**config.mk**
```make
export PLATFORM = ihp-sg13g2
export DESIGN_NAME = code_writer_flat
export DESIGN_NICKNAME = d
export VERILOG_FILES = /design/src/rtl/code_writer_if.sv /design/src/rtl/code_writer.sv /design/src/flat_wrapper.sv
export SDC_FILE = /design/constraint.sdc
export NUM_CORES = 1
export LEC_CHECK = 0
export BUFFER_PORTS_ARGS = -buffer_cell sg13g2_buf_4
export CORE_MARGIN = 20
export CORE_UTILIZATION = 49
export CTS_CLUSTER_DIAMETER = 150
export CTS_CLUSTER_SIZE = 5
export DETAILED_ROUTE_END_ITERATION = 6
export GPL_TIMING_DRIVEN = 0
export HOLD_SLACK_MARGIN = 0.03
export PLACE_DENSITY_LB_ADDON = 0.12
export SLEW_MARGIN = 10
export SYNTH_ARGS = -nofsm -noshare
export SYNTH_HDL_FRONTEND = slang
export SYNTH_SLANG_ARGS = --single-unit
```
**constraint.sdc**
```tcl
create_clock -name clk -period 1 [get_ports clk]
set_input_delay 0.2 -clock clk [delete_from_list [all_inputs] [get_ports clk]]
set_output_delay 0.2 -clock clk [all_outputs]
set_load 0.02 [all_outputs]
```
**src/rtl/code_writer_if.sv**
```systemverilog
// Handshake/bus bundle between the digit source and the password writer.
interface code_writer_if #(parameter int unsigned DW = 8);
  logic          chg_req;
  logic          abort;
  logic          din_vld;
  logic [1:0]    din;
  logic [DW-1:0] code;
  logic          busy;
  logic [1:0]    stage;
  logic [3:0]    cnt;
  logic          done;
  logic          err;
  logic          locked;

  modport master (
    output chg_req, abort, din_vld, din,
    input  code, busy, stage, cnt, done, err, locked
  );

  modport slave (
    input  chg_req, abort, din_vld, din,
    output code, busy, stage, cnt, done, err, locked
  );
endinterface

```
**src/rtl/code_writer.sv**
```systemverilog
// Stored-password owner: verify old code, enter new, confirm, commit.
// Optional consecutive-failure lockout enabled by defining CODE_LOCKOUT_EN.
module code_writer #(
  parameter int unsigned DW = 8
`ifdef CODE_LOCKOUT_EN
  , parameter int unsigned MAX_FAIL    = 3
  , parameter int unsigned LOCK_CYCLES = 16
`endif
) (
  input logic        clk,
  input logic        rst,
  code_writer_if.slave bus
);

  localparam int unsigned ND = DW / 2;
  localparam logic [3:0]  CNT_LAST = 4'(ND - 1);

  typedef enum logic [2:0] {IDLE, VERIFY, NEWC, CONFIRM, LOCK} state_t;

  state_t        state;
  logic [DW-1:0] code;
  logic [DW-1:0] dig_buf;
  logic [DW-1:0] newbuf;
  logic [3:0]    cnt;
  logic [1:0]    stage;
  logic          busy;
  logic          done;
  logic          err;

  logic [DW-1:0] shifted;
  logic          is_last;

  // Phase compare sees the digit being accepted this cycle, so no extra cycle.
  assign shifted = {dig_buf[DW-3:0], bus.din};
  assign is_last = (cnt == CNT_LAST);

`ifdef CODE_LOCKOUT_EN
  localparam int unsigned FW = (MAX_FAIL < 2) ? 1 : $clog2(MAX_FAIL + 1);
  localparam int unsigned TW = (LOCK_CYCLES < 2) ? 1 : $clog2(LOCK_CYCLES + 1);
  localparam logic [FW-1:0] FAIL_LAST = FW'(MAX_FAIL - 1);

  logic [FW-1:0] fails;
  logic [TW-1:0] tmr;
  logic          locked;
`endif

  always_ff @(posedge clk or posedge rst) begin
    if (rst) begin
      state   <= IDLE;
      code    <= '1;
      dig_buf <= '0;
      newbuf  <= '0;
      cnt     <= '0;
      stage   <= 2'd0;
      busy    <= 1'b0;
      done    <= 1'b0;
      err     <= 1'b0;
`ifdef CODE_LOCKOUT_EN
      fails   <= '0;
      tmr     <= '0;
      locked  <= 1'b0;
`endif
    end else begin
      done <= 1'b0;
      err  <= 1'b0;
      case (state)
        IDLE: begin
          if (bus.chg_req) begin
            state <= VERIFY;
            stage <= 2'd1;
            busy  <= 1'b1;
            cnt   <= '0;
          end
        end
        VERIFY, NEWC, CONFIRM: begin
          if (bus.abort) begin
            state   <= IDLE;
            stage   <= 2'd0;
            busy    <= 1'b0;
            cnt     <= '0;
            dig_buf <= '0;
            newbuf  <= '0;
          end else if (bus.din_vld) begin
            if (!is_last) begin
              dig_buf <= shifted;
              cnt     <= cnt + 4'd1;
            end else begin
              dig_buf <= '0;
              cnt     <= '0;
              case (state)
                VERIFY: begin
                  if (shifted == code) begin
                    state <= NEWC;
                    stage <= 2'd2;
`ifdef CODE_LOCKOUT_EN
                    fails <= '0;
`endif
                  end else begin
                    err   <= 1'b1;
                    state <= IDLE;
                    stage <= 2'd0;
`ifdef CODE_LOCKOUT_EN
                    if (fails == FAIL_LAST) begin
                      state  <= LOCK;
                      locked <= 1'b1;
                      tmr    <= TW'(LOCK_CYCLES - 1);
                      fails  <= '0;
                    end else begin
                      busy  <= 1'b0;
                      fails <= fails + FW'(1);
                    end
`else
                    busy  <= 1'b0;
`endif
                  end
                end
                NEWC: begin
                  newbuf <= shifted;
                  state  <= CONFIRM;
                  stage  <= 2'd3;
                end
                CONFIRM: begin
                  if (shifted == newbuf) begin
                    code <= newbuf;
                    done <= 1'b1;
                  end else begin
                    err  <= 1'b1;
                  end
                  newbuf <= '0;
                  state  <= IDLE;
                  stage  <= 2'd0;
                  busy   <= 1'b0;
                end
                default: ;
              endcase
            end
          end
        end
`ifdef CODE_LOCKOUT_EN
        // Lockout ignores every input; stage already reads 0, busy stays high.
        LOCK: begin
          if (tmr == '0) begin
            state  <= IDLE;
            busy   <= 1'b0;
            locked <= 1'b0;
          end else begin
            tmr <= tmr - TW'(1);
          end
        end
`endif
        default: begin
          state <= IDLE;
          stage <= 2'd0;
          busy  <= 1'b0;
        end
      endcase
    end
  end

  assign bus.code  = code;
  assign bus.busy  = busy;
  assign bus.stage = stage;
  assign bus.cnt   = cnt;
  assign bus.done  = done;
  assign bus.err   = err;
`ifdef CODE_LOCKOUT_EN
  assign bus.locked = locked;
`else
  assign bus.locked = 1'b0;
`endif

endmodule

```
**src/flat_wrapper.sv**
```systemverilog
// flat-port wrapper written by rule: the top's interface ports become plain ports
module code_writer_flat 
#(
  parameter int unsigned DW = 8

)
  (clk, rst, bus_chg_req, bus_abort, bus_din_vld, bus_din, bus_code, bus_busy, bus_stage, bus_cnt, bus_done, bus_err, bus_locked);
  code_writer_if #(.DW(DW)) bus_i ();
  input logic clk;
  input logic rst;
  input wire logic [$bits(bus_i.chg_req)-1:0] bus_chg_req;
  input wire logic [$bits(bus_i.abort)-1:0] bus_abort;
  input wire logic [$bits(bus_i.din_vld)-1:0] bus_din_vld;
  input wire logic [$bits(bus_i.din)-1:0] bus_din;
  output wire logic [$bits(bus_i.code)-1:0] bus_code;
  output wire logic [$bits(bus_i.busy)-1:0] bus_busy;
  output wire logic [$bits(bus_i.stage)-1:0] bus_stage;
  output wire logic [$bits(bus_i.cnt)-1:0] bus_cnt;
  output wire logic [$bits(bus_i.done)-1:0] bus_done;
  output wire logic [$bits(bus_i.err)-1:0] bus_err;
  output wire logic [$bits(bus_i.locked)-1:0] bus_locked;
  assign bus_i.chg_req = bus_chg_req;
  assign bus_i.abort = bus_abort;
  assign bus_i.din_vld = bus_din_vld;
  assign bus_i.din = bus_din;
  assign bus_code = bus_i.code;
  assign bus_busy = bus_i.busy;
  assign bus_stage = bus_i.stage;
  assign bus_cnt = bus_i.cnt;
  assign bus_done = bus_i.done;
  assign bus_err = bus_i.err;
  assign bus_locked = bus_i.locked;
  code_writer #(.DW(DW)) u_core (.clk(clk), .rst(rst), .bus(bus_i));
endmodule
```
== After elaboration in Yosys (flattened, before gate mapping) ==
Index checks and enable logic that the tools add are counted.
Operators by class
  add/subtract/negate cells: 1
  $mul: 0
  div/mod/pow operators: 0
  $lt $le $gt $ge: 0
  equal/unequal tests: 12
  shift operators: 0
  mux-type cells: 46
  bitwise logic cells: 1
  reduce and logical (&&, ||, !) cells: 12
Operator list (number)
  8-bit two-way mux: 3
  6-bit two-way mux: 3
  1-bit two-way mux: 17
  8-bit equality test: 2
  4-bit two-way mux: 4
  8-bit one-hot mux with 2 select lines: 1
  2-bit two-way mux: 6
  3-bit two-way mux: 4
  3-bit one-hot mux with 3 select lines: 1
  4-bit one-hot mux with 2 select lines: 1
  4-bit AND reduction: 2
  3-bit by 2-bit equality test with 1-bit output, second input constant: 2
  1-bit one-hot mux with 2 select lines: 3
  2-bit one-hot mux with 3 select lines: 1
  3-bit one-hot mux with 2 select lines: 1
  6-bit AND reduction: 1
  2-bit nonzero test: 3
  5-bit by 2-bit != test with 1-bit output, second input constant: 1
  5-bit AND reduction: 1
  4-bit by 1-bit adder with 4-bit output, second input constant: 1
  4-bit by 2-bit equality test with 1-bit output, second input constant: 1
  4-bit by 2-bit != test with 1-bit output, second input constant: 1
  4-bit != test, second input constant: 1
  2-bit one-hot mux with 2 select lines: 1
  10 further kinds: 10
Word-level totals
  bits in registers: 34
  latch bits: 0
  bits in writable memories: 0
  memory bits (read-only): 0
  bits of input ports: 7
  output and inout port bits: 18
  logic and storage cells: 81
  memories: 0

== Longest topological paths before layout ==
Gate-level depths: netlist (run 1).
  depth after elaboration: 7
  depth in mapped cells: 8
  depth with buffers taken out: 5

== Least setup slack after synthesis (run 1) ==
No wires, ideal clock.
  path kind: register -> register
  from: register u_core.state[0]
  to: register u_core.code[2], in the netlist u_core.bus.code[2]
  library setup time: 0.123 ns
  data arrival time: 0.919 ns
  required time: 0.877 ns
  path slack: -0.041 ns
  cell stages (with the launch flop): 8
  path buffers: 2
  period minus slack after synthesis: 1.041 ns
  path through: dfrbpq_1 > nand3b_1 > nor4_2 > nand4_1 > buf_4 > buf_8 > nand2_1 > o21ai_1
On the way
  longest elaborated chain between the ends: 3
  elaborated cells between the ends (all ways): 5
RTL lines
  from (decl): line code_writer.sv:20  | state_t state;
  from (signal assigned): line code_writer.sv:49  | state <= IDLE;
  from (signal assigned): line code_writer.sv:69  | state <= VERIFY;
  from (signal assigned): line code_writer.sv:77  | state <= IDLE;
  3-bit by 1-bit equality test with 1-bit output, or another cell as far along: line code_writer.sv:66  | case (state)
  3-bit OR reduction: line code_writer.sv:66
  6-bit AND reduction (no line) *
  to (signal assigned): line code_writer.sv:124  | code <= newbuf;
  to (decl): line code_writer.sv:21  | logic [DW-1:0] code;
Every way passes the cells marked *; elsewhere a longest branch is shown, timed or not.
A chain may end at the register's enable or synchronous reset.

== Worst setup path in the final report (run 1) ==
  from: register u_core.dig_buf[3]
  to: register u_core.code[6], in the netlist u_core.bus.code[6]
On the way
  longest elaborated chain between the ends: 2
RTL lines
  from (decl): line code_writer.sv:22  | logic [DW-1:0] dig_buf;
  from (signal assigned): line code_writer.sv:85  | dig_buf <= shifted;
  8-bit equality test: line code_writer.sv:123  | if (shifted == newbuf) begin
  6-bit AND reduction (no line)
No other way between the ends.

==> metrics.cfg, run 1 <==
[cells_and_area]
drive_gt1_frac = 0.316
final_net_count = 258
seq_area_sq_mm = 0.00154
n_antenna_cell = 0
synthToLayoutAreaGrowth_pct = 36.9
nFillCells = 232
multi_input_comb_area_sq_mm = 0.00127

[timing]
slew_headroom = 0.902
layout_setup_ws_ps = -133
finalCriticalPeriod_ps = 1130
setup_viol = 14
max_freq_ghz = 0.883
hold_ws_ps = 177
rsz0062_at_grt = yes
skew_ps = 7.12
drv_slew = 0
finalCritPeriodShare = 1.13
finalHoldViolCount = 0
drv_fanout = 0
tightest_slew_ps = 246

[critical_path]
crit_path_end_kind = register
worstPathArrival_ps = 1210
startpoint_type = register
cp_max_fo = 8
crit_type = register to register
crit_required_ps = 1080

[drt]
finalWirelength_um = 6240
vias = 1508
drc = 0
drt_iter0_drc = 88
vias_per_cell = 5.89
ant_nets = 0
metal4_length_um = 184
metal2_length_um = 3510
wl_per_cell_um = 24.4
wl_metal3_um = 2550
drt-pass1-iter-count = 4

[floorplanning]
rows = 19
io_pins = 25
core_area_sq_mm = 0.00552
tap_cells = 0
die_w_um = 117
die_area_sq_mm = 0.0137
die_y_um = 117
start_util = 0.529

[synthesis]
synth_area_leaders = dfrbpq_1, xor2_1, o21ai_1
synth_mux_area_frac = 0.00622
synth-simple-area-share = 0.197
avgSynthCellArea_sq_um = 16.7
netlist_area_sq_mm = 0.00292
yosys.area.top_type = dfrbpq_1
syn_inst = 175
yosys_warnings = 1
synth_nets = 182
synth_compound_area_frac = 0.118
synth_comb_area_leader = simple AND/OR/NAND/NOR gates
netlist-cell-type-count = 29
ys_seq_area_frac = 0.521
yosysTopAreaCellShare = 0.521
synth_xor_area_frac = 0.0896
synth_common_cells = dfrbpq_1, nand2_1, o21ai_1, inv_1, xor2_1
synth.most_common_cell = dfrbpq_1
ys_seq_elements = 31
synthFlopType = dfrbpq_1

[run]
cap_violations = 0

[pwr]
combPwrFrac = 0.295
p_seq_frac = 0.534
power.share.clock = 0.171
intPower_mw = 3.09
ir_drop_mv = 15.2
switching_share = 0.257
p_per_area_mw_per_mm2 = 1040
power.switching_mw = 1.07
leakage_nw = 128

[global_route]
grt_pass1_wl_um = 9300
antenna_found_initial = 0
grt.overflow.total = 0
grt_max_degree = 9
grt_pass1_vias = 1440
track_usage = 0.0610

[place]
portBuffers = 23
place_congestion = 0.477
pre_cts_ws_ps = -408
detailed_place_hpwl_um = 3960

[clock_network]
cts-buffers-inserted = 9
clock_path_buffers = 2
root_buffer = buf_4
cts.clk_slew.worst_paths_ps = 40
tritoncts = done
cts_num_sinks = 31
cts_hold_buf = 0
worstSkewPairLatency_ps = 220
htree_levels = 3

[hold_path]
hp-class = primary input to register

[outcome]
status = finished with violations
violations = setup timing

==> state kept, by name, summed over array words and instances (netlist names) <==
name,cells
u_core.bus.busy,1
u_core.state,2
u_core.bus.err,1
u_core.bus.done,1
u_core.bus.code,8
u_core.dig_buf,6
u_core.bus.cnt,4
u_core.newbuf,8
==> metrics by stage <==
stage | cell area, sq um | total power, mW | util | cells | setup TNS (ps)
5_1_grt | 3990 | 4.32 | 0.724 | 256 | -1760
6_report | 3990 | 4.16 | 0.724 | 256 | -899
3_3_place_gp | 3260 | 2.98 | 0.591 | 198 | -8300
4_1_cts | 3730 | 3.87 | 0.676 | 239 | -838
2_1_floorplan | 2930 | 2.76 | - | 175 | 0
3_5_place_dp | 3320 | 3.03 | 0.602 | 206 | -7730
==> final timing paths <==
path,end,cells after the start,slack (ps),start
setup / recovery,u_core.bus.code[6],7,-130,u_core.dig_buf[3]
hold / removal,u_core.newbuf[0],3,180,bus_din[0]
setup reg to reg,u_core.bus.code[6],7,-130,u_core.dig_buf[3]
hold reg to reg,u_core.bus.code[0],1,290,u_core.newbuf[0]
max in group asynchronous,u_core.newbuf[2],5,110,rst
min in group asynchronous,u_core.newbuf[5],3,300,rst
==> layout make-up <==
cell class	instances	area share
Inverter	17	0.0245
Clock buffer	15	0.0436
Timing Repair Buffer	66	0.199
Tie cell	1	0.00182
Buffer	6	0.0254
Sequential cell	31	0.386
Clock inverter	1	0.00136
Multi-Input combinational cell	119	0.318
==> kinds of logic (layout without fill, tap and decap cells) <==
| family | count (synthesis) | after routing |
|---|---|---|
| multiplexers | 1 | 1 |
| buffers and inverters | 24 | 105 |
| AND/OR/NAND/NOR | 64 | 64 |
| flip-flops | 31 | 31 |
| AO/OA/AOI/OAI | 36 | 36 |
| other | 1 | 1 |
| XOR/XNOR | 18 | 18 |
==> repair_timing <==
| action | CTS | global route |
|---|---|---|
| setup buffers | 18 | 18 |
| pin swaps | 9 | 19 |
| resized for setup | 21 | 26 |
| setup endpoints to repair | 25 | 27 |
==> layout by cell type, fill, tap and decap left out, types with 2 or more instances in the layout <==
master,count
buf_1,40
buf_4,33
nand2_1,23
o21ai_1,22
dfrbpq_1,18
inv_1,17
xor2_1,17
dfrbpq_2,13
a22oi_1,8
buf_8,7
nor2_2,6
and2_1,5
buf_2,5
nand3_1,4
nand2_2,4
nor3_2,3
nand4_1,3
a21oi_1,3
nor4_2,3
nor3_1,2
a21oi_2,2
nand2b_1,2
or2_1,2
nor2_1,2
buf_16,2
==> power by group through the flow <==
stage | sequential [mW] | clock [mW] | combinational (mW)
2_1_floorplan | 2.24 | 0 | 0.522
3_3_place_gp | 2.24 | 0 | 0.740
3_5_place_dp | 2.26 | 0 | 0.772
4_1_cts | 2.20 | 0.728 | 0.941
5_1_grt | 2.23 | 0.785 | 1.31
6_report | 2.22 | 0.713 | 1.23
==> critical path, stage by stage, from the launching register on <==
cell and delay [ps]:
dfrbpq_2 200, xor2_1 110, nor4_2 190, nand4_1 140, buf_4 110, buf_8 80, buf_16 70, o21ai_1 90
==> routing by layer <==
metal	up-vias	global-route usage	share of wire
Metal5	-	0	0
Metal4	0	0	0.030
Metal3	49	0.0903	0.41
Metal2	696	0.163	0.56
Metal1	763	-	-
Note: power is estimated with default switching activity, not from simulation.
==> run 2: changes to the inputs <==
==> constraint.sdc (replaced) <==
create_clock -name clk -period 1 [get_ports clk]
set_input_delay 0.2 -clock clk [delete_from_list [all_inputs] [get_ports clk]]
set_output_delay 0.2 -clock clk [all_outputs]
set_load 0.1 [all_outputs]
==> run 2 against run 1 <==
Effect of this change:
- the run still ends with setup timing unresolved
- non-clock buffer count rose by 3
- first-iteration DRC count fell by 42%
- worst hold slack better by 7.8 ps
- worst setup slack improved by 8.2 ps
- register-to-register slack hardly changed
- die area did not move
- clock skew is essentially flat
- clock-buffer cell count shrank 1
- total power is 3.4% higher
==> metrics.cfg, run 2 (synthesized netlist as in run 1, its figures left out) <==
[cells_and_area]
synthToLayoutAreaGrowth_pct = 36.8
layout_common_cells = buf_1, buf_4, nand2_1, o21ai_1, dfrbpq_1
biggestRegsByFlops = u_core.bus.code (8), u_core.newbuf (8), u_core.dig_buf (6)
fin_util = 0.724
final_net_count = 261
finalNonFillerCells = 258
final_common_cell = buf_1
n_antenna_cell = 0
nFillCells = 246
drive_gt1_frac = 0.283

[pwr]
leakage_nw = 127
ir_drop_mv = 17.4
p_per_area_mw_per_mm2 = 1080
p_total_mw = 4.30

[drt]
wl_per_cell_um = 23.4
drc = 0
vias_per_cell = 5.79
metal4_length_um = 196
ant_nets = 0
vias = 1494
metal2_length_um = 3260
wl_metal3_um = 2580
drt-pass1-iter-count = 4
finalWirelength_um = 6030
drt_iter0_drc = 51

[floorplanning]
rows = 19
die_area_sq_mm = 0.0137
die_w_um = 117
core_area_sq_mm = 0.00552
start_util = 0.529
die_y_um = 117
tap_cells = 0
io_pins = 25

[critical_path]
crit_required_ps = 1080
cp_max_fo = 8
crit_path_end_kind = register
worstPathArrival_ps = 1200
crit_type = register to register
startpoint_type = register

[timing]
finalCriticalPeriod_ps = 1120
setup_viol = 11
finalCritPeriodShare = 1.12
rsz0062_at_grt = yes
max_freq_ghz = 0.889
drv_fanout = 0
tightest_slew_ps = 235
finalHoldViolCount = 0
skew_ps = 7.61
layout_setup_ws_ps = -125
slew_headroom = 0.906
drv_slew = 0

[clock_network]
cts_num_sinks = 31
root_buffer = buf_4
clock_path_buffers = 2
htree_levels = 3
tritoncts = done
cts.clk_slew.worst_paths_ps = 40
worstSkewPairLatency_ps = 210
cts-buffers-inserted = 9
cts_hold_buf = 0

[place]
portBuffers = 23
placed_cells = 206
place_congestion = 0.473
detailed_place_hpwl_um = 4050

[run]
cap_violations = 0

[global_route]
grt_max_degree = 9
antenna_found_initial = 0
track_usage = 0.0608
grt_pass1_wl_um = 9240
grt.overflow.total = 0
grt_pass1_vias = 1425

[hold_path]
hp-class = primary input to register

[outcome]
violations = setup timing
status = finished with violations

==> run 2: layout make-up <==
class,instances,area (sq um),share of cell area
flip-flops and latches,31,1540,0.386
multi-input cells,119,1250,0.312
repair buffers,70,844,0.211
clock buffers,14,167,0.0418
inverters,17,98.0,0.0245
plain buffers,5,83.5,0.0209
tie cells,1,7.26,0.00182
clock inverters,1,5.44,0.00136
==> run 2: metal layers <==
layer	share of wire	track usage	vias to the layer above
Metal1	-	-	768
Metal2	0.54	0.158	689
Metal3	0.43	0.0937	37
Metal4	0.032	0	0
Metal5	0	0	-
==> run 2: path summary, 6_finish.rpt <==
| path | startpoint | endpoint | slack [ps] | cells past startpoint |
|---|---|---|---|---|
| hold reg to reg | u_core.newbuf[7] | u_core.bus.code[7] | 300 | 1 |
| setup / recovery | u_core.dig_buf[3] | u_core.bus.code[3] | -120 | 7 |
| min in group asynchronous | rst | u_core.bus.code[6] | 350 | 3 |
| setup reg to reg | u_core.dig_buf[3] | u_core.bus.code[3] | -120 | 7 |
| hold / removal | bus_din[0] | u_core.dig_buf[0] | 180 | 3 |
| max in group asynchronous | rst | u_core.newbuf[1] | 60 | 5 |
==> run 2: repair_timing <==
action	in CTS	in global routing
setup buffers	18	22
setup endpoints to repair	27	30
resized for setup	21	17
pin swaps	16	25
==> run 2: metrics by stage <==
stage	setup slack (ps)	setup TNS, ps	cell area [sq um]	hold WS, ps
after floorplan	-123	-1970	2950	280
after global placement	-213	-7790	3290	293
after global routing	-231	-2390	3990	177
after detailed placement	-420	-7960	3350	293
final	-125	-912	3990	185
after CTS	-127	-853	3760	175
==> run 2: critical path, stage by stage (launching register included) <==
cell,delay [ps]
dfrbpq_2,190
xor2_1,110
nor4_2,190
nand4_1,140
buf_4,110
buf_8,80
buf_16,70
o21ai_1,100
==> run 2: report_power, final <==
| part | switching [mW] | internal (mW) |
|---|---|---|
| Sequential | 0.154 | 2.06 |
| Combinational | 0.753 | 0.648 |
| Clock | 0.303 | 0.388 |
| Total | 1.21 | 3.09 |
==> run 3: changes to the inputs <==
- CORE_MARGIN: 20 -> not set
- PLACE_DENSITY: not set -> 0.75
- PLACE_DENSITY_LB_ADDON: 0.12 -> not set
==> run 3 against run 2 <==
Effect of this change:
- the flow still finishes with violations (setup timing)
- via count fell by 5.0%
- clock-buffer cell count increased by 1
- non-clock buffer count decreased by 7
- die area down 8.4%
- worst hold slack got worse by 19 ps
- total power is 1.1% lower
- wire length shrank 9.8%
- largest cell class unchanged
- critical path type unchanged
- worst setup slack improved by 19 ps
- critical path depth did not move
- sequential share of layout area increased by 0.62 points
==> metrics.cfg, run 3 (synthesized netlist as in run 1, its figures left out) <==
[clock_network]
cts-buffers-inserted = 9
cts.clk_slew.worst_paths_ps = 40
root_buffer = buf_4
worstSkewPairLatency_ps = 220
clock_path_buffers = 2
tritoncts = done
htree_levels = 3
cts_num_sinks = 31

[floorplanning]
rows = 20
die_y_um = 112
core_area_sq_mm = 0.00581
die_w_um = 112
io_pins = 25
die_area_sq_mm = 0.0126
start_util = 0.502
tap_cells = 0

[place]
place_congestion = 0.467
portBuffers = 23
placed_cells = 206
detailed_place_hpwl_um = 3750

[cells_and_area]
layout_common_cells = buf_4, buf_1, nand2_1, o21ai_1, dfrbpq_1
seq_area_sq_mm = 0.00154
fin_util = 0.678
n_antenna_cell = 0
multi_input_comb_area_sq_mm = 0.00128
final_net_count = 254
nFillCells = 279
biggestRegsByFlops = u_core.bus.code (8), u_core.newbuf (8), u_core.dig_buf (6)
final_common_cell = buf_4
drive_gt1_frac = 0.337
synthToLayoutAreaGrowth_pct = 34.8
finalNonFillerCells = 252

[critical_path]
worstPathArrival_ps = 1190
crit_path_end_kind = register
crit_family = simple AND/OR/NAND/NOR gates
reg2reg_depth = 7
critPathMaxStageDelay_ps = 200
cp_max_fo = 8
cp_slowest_cell = dfrbpq_2
startpoint_type = register
critPathBufInv = 3
reg2reg_from = u_core.newbuf[3]
r2r_slack_ps = -110
crit_required_ps = 1090
path_cells = xor2_1 > nor4_2 > nand4_1 > buf_4 > buf_8 > buf_16 > o21ai_1
crit_type = register to register
worstReg2RegEnd = u_core.bus.code[5]

[timing]
drv_slew = 0
finalHoldViolCount = 0
drv_fanout = 0
skew_ps = 5.34
finalCritPeriodShare = 1.11
finalCriticalPeriod_ps = 1110
setup_viol = 20
tightest_slew_ps = 228
hold_ws_ps = 166
rsz0062_at_grt = yes
max_freq_ghz = 0.904
slew_headroom = 0.909
layout_setup_ws_ps = -106

[drt]
wl_per_cell_um = 21.6
vias_per_cell = 5.63
finalWirelength_um = 5440
ant_nets = 0
drt-pass1-iter-count = 4
drt_iter0_drc = 85
drc = 0
vias = 1419

[pwr]
ir_drop_mv = 13.4
leakage_nw = 144
p_per_area_mw_per_mm2 = 1080

[global_route]
grt_max_degree = 9
grt.overflow.total = 0
antenna_found_initial = 0
track_usage = 0.0629
grt_pass1_wl_um = 8530
grt_pass1_vias = 1417

[hold_path]
hold_path_end = u_core.newbuf[0]
worstHoldStart = bus_din[0]
holdPathStages = 3
hp-class = primary input to register

[outcome]
violations = setup timing
status = finished with violations

[run]
cap_violations = 0

==> run 3: changes by cell type in the layout (fill, tap and decap cells not counted), sizes merged <==
cell	change
buf	-6
==> run 3: cell type report <==
type / count / area share
Clock buffer: 15 / 0.0443
Sequential cell: 31 / 0.392
Buffer: 7 / 0.0295
Timing Repair Buffer: 61 / 0.182
Multi-Input combinational cell: 119 / 0.325
Tie cell: 1 / 0.00185
Clock inverter: 1 / 0.00138
Inverter: 17 / 0.0240
==> run 3: worst max-delay path by stage <==
| stage | cells past startpoint | startpoint | endpoint |
|---|---|---|---|
| 2_1_floorplan | 7 | u_core.state[0] | u_core.bus.code[2] |
| 3_3_place_gp | 2 | rst | u_core.bus.err |
| 3_5_place_dp | 11 | bus_abort | u_core.newbuf[7] |
| 4_1_cts | 7 | u_core.state[0] | u_core.bus.code[5] |
| 5_1_grt | 7 | u_core.state[0] | u_core.bus.code[7] |
| 6_report | 7 | u_core.newbuf[3] | u_core.bus.code[5] |
==> run 3: metal layers <==
| metal | vias up | global-route usage | wire [um] |
|---|---|---|---|
| Metal1 | 759 | - | - |
| Metal2 | 643 | 0.168 | 3150 |
| Metal4 | 0 | 0 | 37 |
| Metal5 | - | 0 | 0 |
| Metal3 | 17 | 0.0931 | 2260 |
==> run 3: timing repair <==
item | CTS | global route
endpoints found under the setup margin | 20 | 29
hold endpoints to repair | 0 | 0
hold buffers | 0 | 0
setup buffers | 16 | 14
pin swaps | 11 | 13
gates resized for setup | 21 | 16
==> run 3: stage by stage <==
step / instance area [sq um] / power [mW] / setup TNS [ps] / setup WS (ps)
finish: 3930 / 4.26 / -1030 / -106
global route: 3930 / 4.44 / -3200 / -179
CTS: 3750 / 4.07 / -994 / -109
detailed placement: 3350 / 3.22 / -6750 / -356
global placement: 3290 / 3.17 / -6810 / -193
floorplan: 2950 / 2.96 / -1970 / -123
==> run 3: where the power goes <==
part,total (mW),internal [mW],switching [mW]
Clock,0.719,0.399,0.320
Sequential,2.22,2.06,0.164
Combinational,1.31,0.598,0.716
==> run 3: worst min-delay path, stage by stage <==
cell and delay, ps:
buf_4 70, nand2_1 40, o21ai_1 50
